### src/rtl/fire_order_tx_if.sv
// Avalon-ST source bundle carrying the 64-bit order message beats.
// Beat layout matches the pcap MAC stream: byte 0 on bits [63:56].
interface fire_order_tx_if;
    logic [63:0] tx_data;
    logic        tx_valid;
    logic        tx_ready;
    logic        tx_sop;
    logic        tx_eop;
    logic [2:0]  tx_empty;

    modport master (
        output tx_data, tx_valid, tx_sop, tx_eop, tx_empty,
        input  tx_ready
    );

    modport slave (
        input  tx_data, tx_valid, tx_sop, tx_eop, tx_empty,
        output tx_ready
    );
endinterface

### src/rtl/fire_order_tx.sv
// Turns each trigger pulse into one 28-byte order message (4 beats).
// One-deep pending slot, post-message gap throttle, sent/drop counters.
module fire_order_tx #(
    parameter logic [15:0] MSG_TYPE = 16'h0A01,
    parameter int unsigned MIN_GAP  = 8,
    parameter logic [31:0] SEQ_INIT = 32'd1
) (
    input  logic        clk,
    input  logic        rst,
    input  logic        fire,
    input  logic [31:0] fire_security_id,
    input  logic [63:0] fire_price,
    input  logic [31:0] fire_size,
    input  logic [1:0]  fire_side,
    fire_order_tx_if.master tx,
    output logic        busy,
    output logic [31:0] sent_count,
    output logic [31:0] drop_count
);

    typedef struct packed {
        logic [31:0] id;
        logic [63:0] price;
        logic [31:0] size;
        logic [1:0]  side;
    } order_t;

    localparam logic [1:0] IDLE = 2'd0;
    localparam logic [1:0] SEND = 2'd1;
    localparam logic [1:0] GAP  = 2'd2;

    localparam logic [15:0] GAP_INIT = 16'(MIN_GAP);

    logic [1:0]  state;
    logic [1:0]  idx;
    logic [15:0] gap_cnt;
    logic [31:0] seq;
    logic [15:0] csum;
    logic [15:0] csum_next;
    logic [63:0] beat;
    order_t      slot;
    order_t      cur;
    logic        slot_full;
    logic        fire_q;
    logic        fire_rise;
    logic        consume;
    logic        accept;
    logic [191:0] words;

    assign fire_rise = fire & ~fire_q;
    assign consume   = (state == IDLE) & slot_full;
    assign accept    = tx.tx_valid & tx.tx_ready;

    // Checksum over beats 0-2 of the message about to launch from the slot.
    always_comb begin
        words = {MSG_TYPE, seq, 16'h0000, slot.id, slot.size, slot.price};
        csum_next = '0;
        for (int i = 0; i < 12; i++) begin
            csum_next = csum_next + words[i*16 +: 16];
        end
    end

    always_comb begin
        beat = '0;
        unique case (idx)
            2'd0: beat = {MSG_TYPE, seq, 16'h0000};
            2'd1: beat = {cur.id, cur.size};
            2'd2: beat = cur.price;
            2'd3: beat = {6'b0, cur.side, 8'h00, csum, 32'h0};
            default: beat = '0;
        endcase
    end

    assign tx.tx_valid = (state == SEND);
    assign tx.tx_data  = tx.tx_valid ? beat : '0;
    assign tx.tx_sop   = tx.tx_valid & (idx == 2'd0);
    assign tx.tx_eop   = tx.tx_valid & (idx == 2'd3);
    assign tx.tx_empty = tx.tx_eop ? 3'd4 : 3'd0;

    assign busy = (state != IDLE) | slot_full;

    // A trigger landing while the slot drains still gets the slot.
    always_ff @(posedge clk or negedge rst) begin
        if (!rst) begin
            fire_q     <= 1'b0;
            slot       <= '0;
            slot_full  <= 1'b0;
            drop_count <= '0;
        end else begin
            fire_q <= fire;
            if (fire_rise) begin
                if (!slot_full || consume) begin
                    slot      <= {fire_security_id, fire_price,
                                  fire_size, fire_side};
                    slot_full <= 1'b1;
                end else if (drop_count != '1) begin
                    drop_count <= drop_count + 32'd1;
                end
            end else if (consume) begin
                slot_full <= 1'b0;
            end
        end
    end

    always_ff @(posedge clk or negedge rst) begin
        if (!rst) begin
            state      <= IDLE;
            idx        <= '0;
            gap_cnt    <= '0;
            cur        <= '0;
            csum       <= '0;
            seq        <= SEQ_INIT;
            sent_count <= '0;
        end else begin
            unique case (1'b1)
                (state == IDLE): begin
                    if (slot_full) begin
                        cur   <= slot;
                        csum  <= csum_next;
                        idx   <= 2'd0;
                        state <= SEND;
                    end
                end
                (state == SEND): begin
                    if (accept) begin
                        if (idx == 2'd3) begin
                            if (sent_count != '1) begin
                                sent_count <= sent_count + 32'd1;
                            end
                            seq <= seq + 32'd1;
                            if (MIN_GAP == 0) begin
                                state <= IDLE;
                            end else begin
                                state   <= GAP;
                                gap_cnt <= GAP_INIT;
                            end
                        end else begin
                            idx <= idx + 2'd1;
                        end
                    end
                end
                (state == GAP): begin
                    if (gap_cnt <= 16'd1) begin
                        state <= IDLE;
                    end else begin
                        gap_cnt <= gap_cnt - 16'd1;
                    end
                end
                default: state <= IDLE;
            endcase
        end
    end

endmodule

### src/flat_wrapper.sv
// flat-port wrapper written by rule: the top's interface ports become plain ports
module fire_order_tx_flat 
#(
    parameter logic [15:0] MSG_TYPE = 16'h0A01,
    parameter int unsigned MIN_GAP  = 8,
    parameter logic [31:0] SEQ_INIT = 32'd1
)
  (clk, rst, fire, fire_security_id, fire_price, fire_size, fire_side, busy, sent_count, drop_count, tx_tx_data, tx_tx_valid, tx_tx_sop, tx_tx_eop, tx_tx_empty, tx_tx_ready);
  fire_order_tx_if tx_i ();
  input  logic clk;
  input  logic rst;
  input  logic fire;
  input  logic [31:0] fire_security_id;
  input  logic [63:0] fire_price;
  input  logic [31:0] fire_size;
  input  logic [1:0] fire_side;
  output logic busy;
  output logic [31:0] sent_count;
  output logic [31:0] drop_count;
  output wire logic [$bits(tx_i.tx_data)-1:0] tx_tx_data;
  output wire logic [$bits(tx_i.tx_valid)-1:0] tx_tx_valid;
  output wire logic [$bits(tx_i.tx_sop)-1:0] tx_tx_sop;
  output wire logic [$bits(tx_i.tx_eop)-1:0] tx_tx_eop;
  output wire logic [$bits(tx_i.tx_empty)-1:0] tx_tx_empty;
  input wire logic [$bits(tx_i.tx_ready)-1:0] tx_tx_ready;
  assign tx_tx_data = tx_i.tx_data;
  assign tx_tx_valid = tx_i.tx_valid;
  assign tx_tx_sop = tx_i.tx_sop;
  assign tx_tx_eop = tx_i.tx_eop;
  assign tx_tx_empty = tx_i.tx_empty;
  assign tx_i.tx_ready = tx_tx_ready;
  fire_order_tx #(.MSG_TYPE(MSG_TYPE), .MIN_GAP(MIN_GAP), .SEQ_INIT(SEQ_INIT)) u_core (.clk(clk), .rst(rst), .fire(fire), .fire_security_id(fire_security_id), .fire_price(fire_price), .fire_size(fire_size), .fire_side(fire_side), .tx(tx_i), .busy(busy), .sent_count(sent_count), .drop_count(drop_count));
endmodule
### config.mk
export PLATFORM = ihp-sg13g2
export DESIGN_NAME = fire_order_tx_flat
export DESIGN_NICKNAME = d
export VERILOG_FILES = /design/src/rtl/fire_order_tx_if.sv /design/src/rtl/fire_order_tx.sv /design/src/flat_wrapper.sv
export SDC_FILE = /design/constraint.sdc
export NUM_CORES = 1
export LEC_CHECK = 0
export ABC_AREA = 1
export BUFFER_PORTS_ARGS = -buffer_cell sg13g2_buf_4
export CORE_MARGIN = 25
export CORE_UTILIZATION = 53
export DETAILED_ROUTE_END_ITERATION = 7
export PLACE_DENSITY = 0.78
export SYNTH_ARGS = -nofsm -noshare
export SYNTH_HDL_FRONTEND = slang
export SYNTH_SLANG_ARGS = --single-unit
### constraint.sdc
create_clock -name clk -period 3.1 [get_ports clk]
set_clock_uncertainty 0.05 [all_clocks]
set_input_delay 0.31 -clock clk [delete_from_list [all_inputs] [get_ports clk]]
set_output_delay 0.31 -clock clk [all_outputs]
set_load 0.02 [all_outputs]
==> results.json, run 1 <==
{
  "grt_pass1_vias": 18600,
  "slowest_delay_ns": 0.20,
  "setup.worst_path.end_class": "register",
  "crit_arrival_ns": 3.69,
  "min_path_cells": 3,
  "synth-compound-area-share": 0.136,
  "synth_area_leaders": "dfrbpq_1 50%, nand2_1 9.7%, xnor2_1 7.5%",
  "routedWlPerCell_um": 29.1,
  "relSlewSlack": 0.747,
  "crit_top_cell": "buf_1",
  "violations": "negative setup slack",
  "wirelength_mm": 92.3,
  "clock.fmax_ghz": 0.284,
  "cts.clk_slew.worst_paths_ns": 0.03,
  "drt_first_pass_iters": 4,
  "cp_max_fo": 3,
  "period_share": 1.14,
  "mappedNetlistArea_sq_um": 38400,
  "place.gp.congestion": 0.544,
  "place_ws_ns": -0.130,
  "final_nets": 3303,
  "grt_max_degree": 9,
  "drive_gt1_frac": 0.155,
  "synth_cells": 2525,
  "min-delay-start": "fire_security_id[12]",
  "cts_tree": "done",
  "clkSinkCount": 394,
  "slew_violations": 0,
  "cts_root_buf": "buf_8",
  "grt_first_pass_wirelength_mm": 134,
  "cp.required_ns": 3.27,
  "floorplan.initialDensity": 0.541,
  "reg2reg_to": "u_core.sent_count[25]$_DFFE_PN0P_",
  "ff2ff_setup_slack_ns": -0.43,
  "num_vias": 19700,
  "rsz0062_at_grt": "true",
  "nWellTaps": 0,
  "insertion_delay_ns": 0.35,
  "metal3WireLength_mm": 34.9,
  "synth_top_area_share": 0.503,
  "yosys.area.top_type": "dfrbpq_1",
  "grt_remaining_overflow": 0,
  "fillCellCount": 3261,
  "grt_use_total": 0.111,
  "grt_antenna_before_repair": 0,
  "cts.htree.levels": 3,
  "period_needed_ns": 3.53,
  "worst_slack_ns": -0.427,
  "drc_errors": 0,
  "synthTopCellsByCount": "511 x nand2_1, 394 x dfrbpq_1, 317 x o21ai_1, 255 x inv_1, 199 x xnor2_1",
  "clockBufferDepth": 3,
  "synthToLayoutAreaGrowth_pct": 24.1,
  "setup_viol": 36,
  "min_path_type": "in2reg",
  "synth_ff_type": "dfrbpq_1",
  "worstSetupPathType": "reg2reg",
  "synth-simple-area-share": 0.181,
  "die_y_um": 319,
  "yosysWarnings": 1,
  "wl_metal4_mm": 7.04,
  "io_pins": 269,
  "slowest_stage": "dfrbpq_2",
  "die_area_sq_um": 102000,
  "synth_cell_types": 34,
  "core-area_sq_um": 71000,
  "vias_per_cell": 6.22,
  "outcome": "finished with violations",
  "portBuffers": 266,
  "num_rows": 70,
  "wl_metal2_mm": 50.4,
  "synth_comb_area_leader": "simple AND/OR/NAND/NOR gates",
  "synth.most_common_cell": "nand2_1",
  "cts_buffers": 59,
  "synth_xor_area_frac": 0.110,
  "synth_mux_area_frac": 0.00473,
  "start_kind": "register",
  "cap_viol_max_count": 0,
  "ys_seq_elements": 394,
  "avgSynthCellArea_sq_um": 15.2,
  "hpwl_mm": 69.5,
  "antennaDiodeCount": 0,
  "drtIter0Drc": 1254,
  "worstSetupStartpoint": "u_core.sent_count[0]$_DFFE_PN0P_",
  "tightest_slew_ns": 0.633,
  "fanout_violations": 0,
  "worstReg2RegStart": "u_core.sent_count[0]$_DFFE_PN0P_",
  "drtAntennaViolNets": 0,
  "hold_viol": 0,
  "rr_worst_depth": 36,
  "fp.dieW_um": 319,
  "synth-seq-area-share": 0.503,
  "min_to": "u_core.slot[110]$_DFFE_PN0P_"
}
## metal layers
metal   share of wire  track usage
Metal2           0.55        0.294
Metal4          0.076       0.0121
Metal5        0.00026            0
Metal3           0.38        0.152
## kinds of logic (layout without fill, tap and decap cells)
kind of cell	after synthesis	after routing
other cells	1	2
buf+inv	393	1041
compound gates	553	553
xor+xnor	292	292
flops	394	394
simple gates	882	882
mux	10	10
## cell usage in the layout, fill, tap and decap left out, types with 12 or more instances in the layout
master and n:
xnor2_1 199, buf_2 12, inv_1 247, buf_1 427, buf_4 269, a22oi_1 78, nand2_2 58, nor2b_1 45
o21ai_1 317, xor2_1 93, nand2b_1 22, inv_2 12, nor2_1 141, and2_1 21, a21oi_1 139, nor2_2 28
buf_16 57, nand2_1 466, dfrbpq_1 385, nand3_1 67
## sequential cells by signal, indices dropped and copies added, names as in the netlist
register,count
u_core.fire_q,1
u_core.seq,32
u_core.sent_count,32
u_core.gap_cnt,16
u_core.csum,16
u_core.cur,130
u_core.idx,2
u_core.drop_count,32
u_core.state,2
u_core.slot,130
u_core.slot_full,1
## worst max-delay path by stage
stage,end,cells past startpoint,slack [ns]
floorplan,u_core.seq[31]$_DFFE_PN0P_,33,0.005
CTS,u_core.drop_count[25]$_DFFE_PN0P_,27,0.0005
detailed placement,u_core.csum[15]$_DFFE_PN0P_,33,-0.13
global route,u_core.sent_count[5]$_DFFE_PN0P_,36,-0.63
global placement,u_core.seq[31]$_DFFE_PN0P_,32,0.02
finish,u_core.sent_count[25]$_DFFE_PN0P_,36,-0.43
## what timing repair did
item,in CTS,in global routing
hold endpoints to repair,1,0
gates cloned,0,0
endpoints found under the setup margin,63,79
gates resized for setup,14,90
pin swaps,19,83
setup buffers,115,125
hold buffers,1,0
## cell type report
| type | count | area, sq um | area share |
|---|---|---|---|
| inverters | 264 | 1490 | 0.0312 |
| repair buffers | 711 | 7180 | 0.151 |
| flip-flops and latches | 394 | 19300 | 0.405 |
| multi-input cells | 1737 | 16900 | 0.354 |
| clock buffers | 66 | 2800 | 0.0587 |
| tie cells | 2 | 14.5 | 0.000305 |
## metrics by stage
| step | setup TNS [ns] | instance area [sq um] | std cells | hold slack (ns) | util |
|---|---|---|---|---|---|
| 2_1_floorplan | 0 | 38400 | 2526 | 0.206 | - |
| 3_3_place_gp | 0 | 43000 | 2902 | 0.223 | 0.605 |
| 3_5_place_dp | -1.92 | 43000 | 2902 | 0.226 | 0.605 |
| 4_1_cts | 0 | 46700 | 3084 | 0.0328 | 0.658 |
| 5_1_grt | -20.78 | 47700 | 3174 | 0.0292 | 0.671 |
| 6_report | -11.03 | 47700 | 3174 | 0.0756 | 0.671 |
## critical path, delay by kind of cell, from the launching register on
family,cells,cell delay [ns]
XOR/XNOR,1,0.11
buffers and inverters,14,1.02
flip-flops,1,0.20
AND/OR/NAND/NOR,21,2.00
Power of run 1 is not shown: default switching activity piles up to over one toggle a cycle in this logic, so the estimate is an artifact.
==> run 2: changes to the inputs <==
- ABC_AREA: 1 -> not set
- CORE_UTILIZATION: 53 -> 54
- PLACE_DENSITY: 0.78 -> 0.79
==> run 2 against run 1 <==
The flow now finishes without violations. Core utilization decreased by 4.7 points. Non-clock buffer count down 178. Critical path type unchanged. Synthesized area is 12% higher. First-iteration DRC count fell by 12%. Global-route usage fell by 0.78 points. Cell area rose by 3.1%. Synthesized cell count down 2.6%. Worst setup slack gained 0.46 ns. Critical endpoint is now u_core.csum[10]$_DFFE_PN0P_. Final cell count down 13%. Flip-flop and latch count is the same. Sequential share of layout area down 1.2 points. Count of clock-buffer cells in the layout unchanged.
==> results.json, run 2 <==
{
  "p_per_area_nw_per_um2": 242,
  "synthToLayoutAreaGrowth_pct": 14.5,
  "wl_metal2_mm": 46.1,
  "cts_tree": "done",
  "reg_top3": "u_core.cur: 130 flops, u_core.slot: 130 flops",
  "grt_first_pass_wirelength_mm": 135,
  "insertion_delay_ns": 0.28,
  "metal3WireLength_mm": 40.8,
  "synth_ff_type": "dfrbpq_1",
  "slowest_delay_ns": 0.24,
  "yosysWarnings": 1,
  "cts_root_buf": "buf_16",
  "portBuffers": 266,
  "whs_ns": 0.0825,
  "place_area_sq_um": 45400,
  "slew_violations": 0,
  "synth_cells": 2459,
  "synth-seq-area-share": 0.450,
  "die_area_sq_um": 110000,
  "die_y_um": 332,
  "synth.most_common_cell": "dfrbpq_1",
  "final_util": 0.624,
  "num_rows": 74,
  "worst_slack_ns": 0.0321,
  "wl_metal4_mm": 3.67,
  "grt_use_total": 0.103,
  "drc_errors": 0,
  "layout.area.seq_sq_um": 19300,
  "final_nets": 2883,
  "power_leakage_uw": 2.23,
  "synth_area_leaders": "dfrbpq_1 45%, mux2_1 12%, xnor2_1 8.6%",
  "setup.worst_path.end_class": "register",
  "drtIter0Drc": 1107,
  "floorplan.initialDensity": 0.545,
  "hpwl_mm": 71.1,
  "fanout_violations": 0,
  "drive_gt1_frac": 0.152,
  "cts.htree.levels": 3,
  "start_kind": "register",
  "num_vias": 18500,
  "core-area_sq_um": 78700,
  "final_cell_area_sq_um": 49100,
  "setup_viol": 0,
  "clockBufferDepth": 3,
  "routedWlPerCell_um": 32.9,
  "post_cts_hold_buffer_count": 0,
  "outcome": "finished clean",
  "grt_antenna_before_repair": 0,
  "place.gp.congestion": 0.557,
  "cts_buffers": 59,
  "io_pins": 269,
  "yosys.area.top_type": "dfrbpq_1",
  "cp_max_fo": 5,
  "multi_input_area_sq_um": 20700,
  "cap_viol_max_count": 0,
  "cp.required_ns": 3.20,
  "worstSetupPathType": "reg2reg",
  "fp.dieW_um": 332,
  "final_cell_mix": "376 x dfrbpq_1, 275 x mux2_1, 268 x buf_4, 254 x xnor2_1, 247 x buf_1",
  "fillCellCount": 3723,
  "tightest_slew_ns": 0.623,
  "cts.clk_slew.worst_paths_ns": 0.03,
  "hold_viol": 0,
  "synth_cell_types": 47,
  "wirelength_mm": 90.6,
  "path_cells": "xnor2_1, xnor2_1, xor2_1, mux2_1, a21o_1, and3_1, o21ai_1, a22oi_1, nor4_2, o21ai_1, a221oi_1, and3_2, buf_1, a21o_2, a21o_1, a21oi_2, xor2_1, o21ai_1",
  "place_ws_ns": -0.0892,
  "clkSinkCount": 394,
  "drt_first_pass_iters": 5,
  "mappedNetlistArea_sq_um": 42900,
  "layout_commonest_cell": "dfrbpq_1",
  "grt_pass1_vias": 18600,
  "nWellTaps": 0,
  "slowest_stage": "xor2_1",
  "min_path_type": "in2reg",
  "rsz0062_at_grt": "true",
  "grt_max_degree": 9,
  "period_needed_ns": 3.07,
  "vdd_drop_max_mv": 12.8,
  "grt_remaining_overflow": 0,
  "crit_arrival_ns": 3.17,
  "crit_top_cell": "o21ai_1",
  "finalPower_uw": 11900,
  "synthTopCellsByCount": "394 x dfrbpq_1, 275 x mux2_1, 254 x xnor2_1, 225 x buf_1, 179 x nand2_1",
  "avgSynthCellArea_sq_um": 17.4,
  "antennaDiodeCount": 0,
  "synth_top_area_share": 0.450,
  "vias_per_cell": 6.73,
  "clock.fmax_ghz": 0.326,
  "period_share": 0.990,
  "ys_seq_elements": 394,
  "drtAntennaViolNets": 0,
  "relSlewSlack": 0.751
}
[run 2: routing by layer]
metal | up-vias | GRT usage | share of wire
Metal1 | 9256 | - | -
Metal2 | 8712 | 0.247 | 0.51
Metal3 | 556 | 0.168 | 0.45
Metal4 | 6 | 0.00461 | 0.041
Metal5 | - | 0 | 0.000077
[run 2: logic make-up (layout without fill, tap and decap cells)]
logic type | Yosys count | after routing | share of synthesized area
compound gates | 389 | 389 | 0.0928
xor+xnor | 329 | 329 | 0.111
buf+inv | 346 | 640 | 0.0691
flops | 394 | 394 | 0.450
mux | 293 | 293 | 0.131
other cells | 1 | 2 | 0.000169
simple gates | 707 | 707 | 0.145
[run 2: layout make-up]
class                           instances  share of cell area
Clock buffer                           66              0.0609
Inverter                               41             0.00469
Multi-Input combinational cell       1718               0.422
Sequential cell                       394               0.394
Tie cell                                2            0.000295
Timing Repair Buffer                  533               0.119
[run 2: worst max-delay path, delay by kind of cell, from the launching register on]
family	cells	cell delay, ns
muxes	1	0.22
buffers and inverters	1	0.10
xor gates and xnor gates	4	0.67
AOI/OAI and AO/OA	9	1.16
DFF	1	0.21
and+or+nand+nor	3	0.53
[run 2: what timing repair did]
| item | 4_1_cts | 5_1_grt |
|---|---|---|
| pin swaps | 8 | 73 |
| endpoints found under the setup margin | 5 | 13 |
| setup buffers | 9 | 68 |
| gates resized for setup | 2 | 34 |
[run 2: worst paths after layout]
kind,to,startpoint,cells past startpoint,slack [ns]
min reg2reg,u_core.slot_full$_DFFE_PN0P_,u_core.fire_q$_DFF_PN0_,1,0.22
min in group asynchronous,u_core.slot[12]$_DFFE_PN0P_,rst,1,0.22
max in group asynchronous,u_core.slot[84]$_DFFE_PN0P_,rst,5,1.78
max reg2reg,u_core.csum[10]$_DFFE_PN0P_,u_core.slot[37]$_DFFE_PN0P_,18,0.03
max,u_core.csum[10]$_DFFE_PN0P_,u_core.slot[37]$_DFFE_PN0P_,18,0.03
min,u_core.fire_q$_DFF_PN0_,fire,1,0.08
[run 2: through the flow]
| stage | cells | TNS, ns |
|---|---|---|
| 3_3_place_gp | 2611 | 0 |
| 5_1_grt | 2754 | -0.798 |
| 4_1_cts | 2686 | 0 |
| 2_1_floorplan | 2460 | 0 |
| 3_5_place_dp | 2611 | -0.268 |
| 6_report | 2754 | 0 |
[run 2: report_power, final]
part | switching, uW | internal, uW | total [uW]
sequential | 35.1 | 6910 | 6940
clock | 1550 | 3090 | 4640
combinational | 146 | 149 | 296
(Power assumes the default switching activity.)
==> run 3: changes to the inputs <==
- CORE_ASPECT_RATIO: not set -> 0.9
- PLACE_DENSITY: 0.79 -> 0.76
- clock period: 3.1 -> 3.55 ns (I/O delays scaled with it)
==> run 3 against run 2 <==
Flip-flop and latch count stayed put. Worst setup slack improved by 0.20 ns. Critical path type unchanged. Power decreased by 13%.
==> results.json, run 3 (same netlist as run 2, synthesis figures left out) <==
{
  "finalPower_uw": 10400,
  "cts_root_buf": "buf_16",
  "cts_tree": "done",
  "cts.clk_slew.worst_paths_ns": 0.03,
  "clockBufferDepth": 3,
  "setup_viol": 0,
  "vdd_drop_max_mv": 4.79,
  "cp_max_fo": 7,
  "die_y_um": 317,
  "insertion_delay_ns": 0.29,
  "cap_viol_max_count": 0,
  "nWellTaps": 0,
  "worstSetupPathType": "reg2reg",
  "drive_gt1_frac": 0.139,
  "multi_input_area_sq_um": 20600,
  "layout.area.seq_sq_um": 19300,
  "slew_violations": 0,
  "num_rows": 70,
  "tightest_slew_ns": 0.608,
  "wirelength_mm": 87.7,
  "min-delay-start": "fire",
  "final_nets": 2782,
  "ff2ff_setup_slack_ns": 0.24,
  "reg2reg_to": "u_core.csum[15]$_DFFE_PN0P_",
  "grt_pass1_vias": 18600,
  "relSlewSlack": 0.758,
  "io_pins": 269,
  "portBuffers": 266,
  "setup.worst_path.end_class": "register",
  "clkSinkCount": 394,
  "worstReg2RegStart": "u_core.slot[84]$_DFFE_PN0P_",
  "core-area_sq_um": 78500,
  "grt_first_pass_wirelength_mm": 135,
  "fin_setup_tns_ns": 0,
  "power_leakage_uw": 2.26,
  "grt_max_degree": 9,
  "p_per_area_nw_per_um2": 215,
  "rr_worst_depth": 17,
  "fp.dieW_um": 347,
  "whs_ns": 0.108,
  "vias_per_cell": 6.75,
  "min_to": "u_core.fire_q$_DFF_PN0_",
  "cp.required_ns": 3.66,
  "floorplan.initialDensity": 0.547,
  "layout_commonest_cell": "dfrbpq_1",
  "clock.fmax_ghz": 0.302,
  "num_vias": 17900,
  "hold_viol": 0,
  "cts.htree.levels": 3,
  "drc_errors": 0,
  "drtAntennaViolNets": 0,
  "grt_remaining_overflow": 0,
  "routedWlPerCell_um": 33.1,
  "die_area_sq_um": 110000,
  "outcome": "finished clean",
  "synthToLayoutAreaGrowth_pct": 12.5,
  "crit_arrival_ns": 3.43,
  "min_path_cells": 1,
  "hpwl_mm": 70.0,
  "place.gp.congestion": 0.566,
  "antennaDiodeCount": 0,
  "start_kind": "register",
  "fillCellCount": 3759,
  "fanout_violations": 0,
  "period_share": 0.934,
  "reg_top3": "u_core.cur: 130 flops, u_core.slot: 130 flops",
  "rsz0062_at_grt": "true",
  "grt_antenna_before_repair": 0,
  "final_cell_mix": "394 x dfrbpq_1, 275 x mux2_1, 266 x buf_4, 254 x xnor2_1, 179 x nand2_1",
  "cts_buffers": 59,
  "period_needed_ns": 3.31,
  "drt_first_pass_iters": 4,
  "min_path_type": "in2reg",
  "drtIter0Drc": 990,
  "grt_use_total": 0.102
}
## run 3: changes by cell type in the layout (fill, tap and decap cells not counted), moves of 2 or more
cell | previous run | this run
and4_2 | 4 | 1
buf_2 | 18 | 2
and4_1 | 12 | 15
dfrbpq_1 | 376 | 394
buf_4 | 268 | 266
dfrbpq_2 | 18 | 0
nor3_1 | 29 | 31
a21oi_1 | 77 | 83
buf_1 | 247 | 163
a21oi_2 | 9 | 3
nor3_2 | 4 | 2
## run 3: final cells by class
class	count	area share
repair buffers	432	0.105
inverters	41	0.00477
clock buffers	66	0.0620
tie cells	2	0.000301
multi-input cells	1718	0.428
flip-flops and latches	394	0.400
## run 3: where the power goes
group          total (uW)  switching (uW)  internal, uW
sequential           6060            30.9          6030
combinational         255             124           130
clock                4040            1340          2700
## run 3: how the worst max path moves through the flow
stage / startpoint / to / slack [ns] / depth (start not counted)
global route: u_core.slot[68]$_DFFE_PN0P_ / u_core.csum[15]$_DFFE_PN0P_ / -0.02 / 17
CTS: u_core.state[0]$_DFFE_PN0P_ / u_core.seq[31]$_DFFE_PN0P_ / 0.24 / 19
detailed placement: u_core.state[0]$_DFFE_PN0P_ / u_core.seq[31]$_DFFE_PN0P_ / 0.26 / 19
finish: u_core.slot[84]$_DFFE_PN0P_ / u_core.csum[15]$_DFFE_PN0P_ / 0.24 / 17
global placement: u_core.state[1]$_DFFE_PN0P_ / u_core.seq[31]$_DFFE_PN0P_ / 0.39 / 19
floorplan: u_core.state[1]$_DFFE_PN0P_ / u_core.seq[31]$_DFFE_PN0P_ / 0.55 / 26
## run 3: critical path: stages, from the launching register on
cell	delay (ns)
dfrbpq_1	0.27
xnor2_1	0.18
xnor2_1	0.32
a21oi_1	0.13
a221oi_1	0.20
nand3_1	0.17
and3_1	0.16
o21ai_1	0.17
a22oi_1	0.13
nor4_1	0.23
o21ai_1	0.22
a221oi_1	0.18
and3_2	0.22
a21oi_2	0.07
a22oi_1	0.15
nor3_2	0.11
or4_1	0.17
nand4_1	0.05
## run 3: what timing repair did
item                                    4_1_cts  5_1_grt
hold buffers                                  0        0
setup buffers                                 0        4
endpoints found under the setup margin        0        6
hold endpoints to repair                      0        0
resized for setup                             0        1
## run 3: through the flow
stage                     cell area [sq um]  cells  setup slack, ns  utilization
after floorplan                       42900   2460            0.548            -
after global placement                45200   2583            0.386        0.576
after detailed placement              45200   2583            0.256        0.576
after CTS                             48200   2649            0.236        0.614
after global routing                  48300   2653          -0.0231        0.615
final                                 48300   2653            0.235        0.615
## run 3: layer usage
| layer | wire (um) | track usage |
|---|---|---|
| Metal2 | 45500 | 0.247 |
| Metal3 | 40100 | 0.167 |
| Metal4 | 2070 | 0.000571 |
| Metal5 | 30 | 0 |
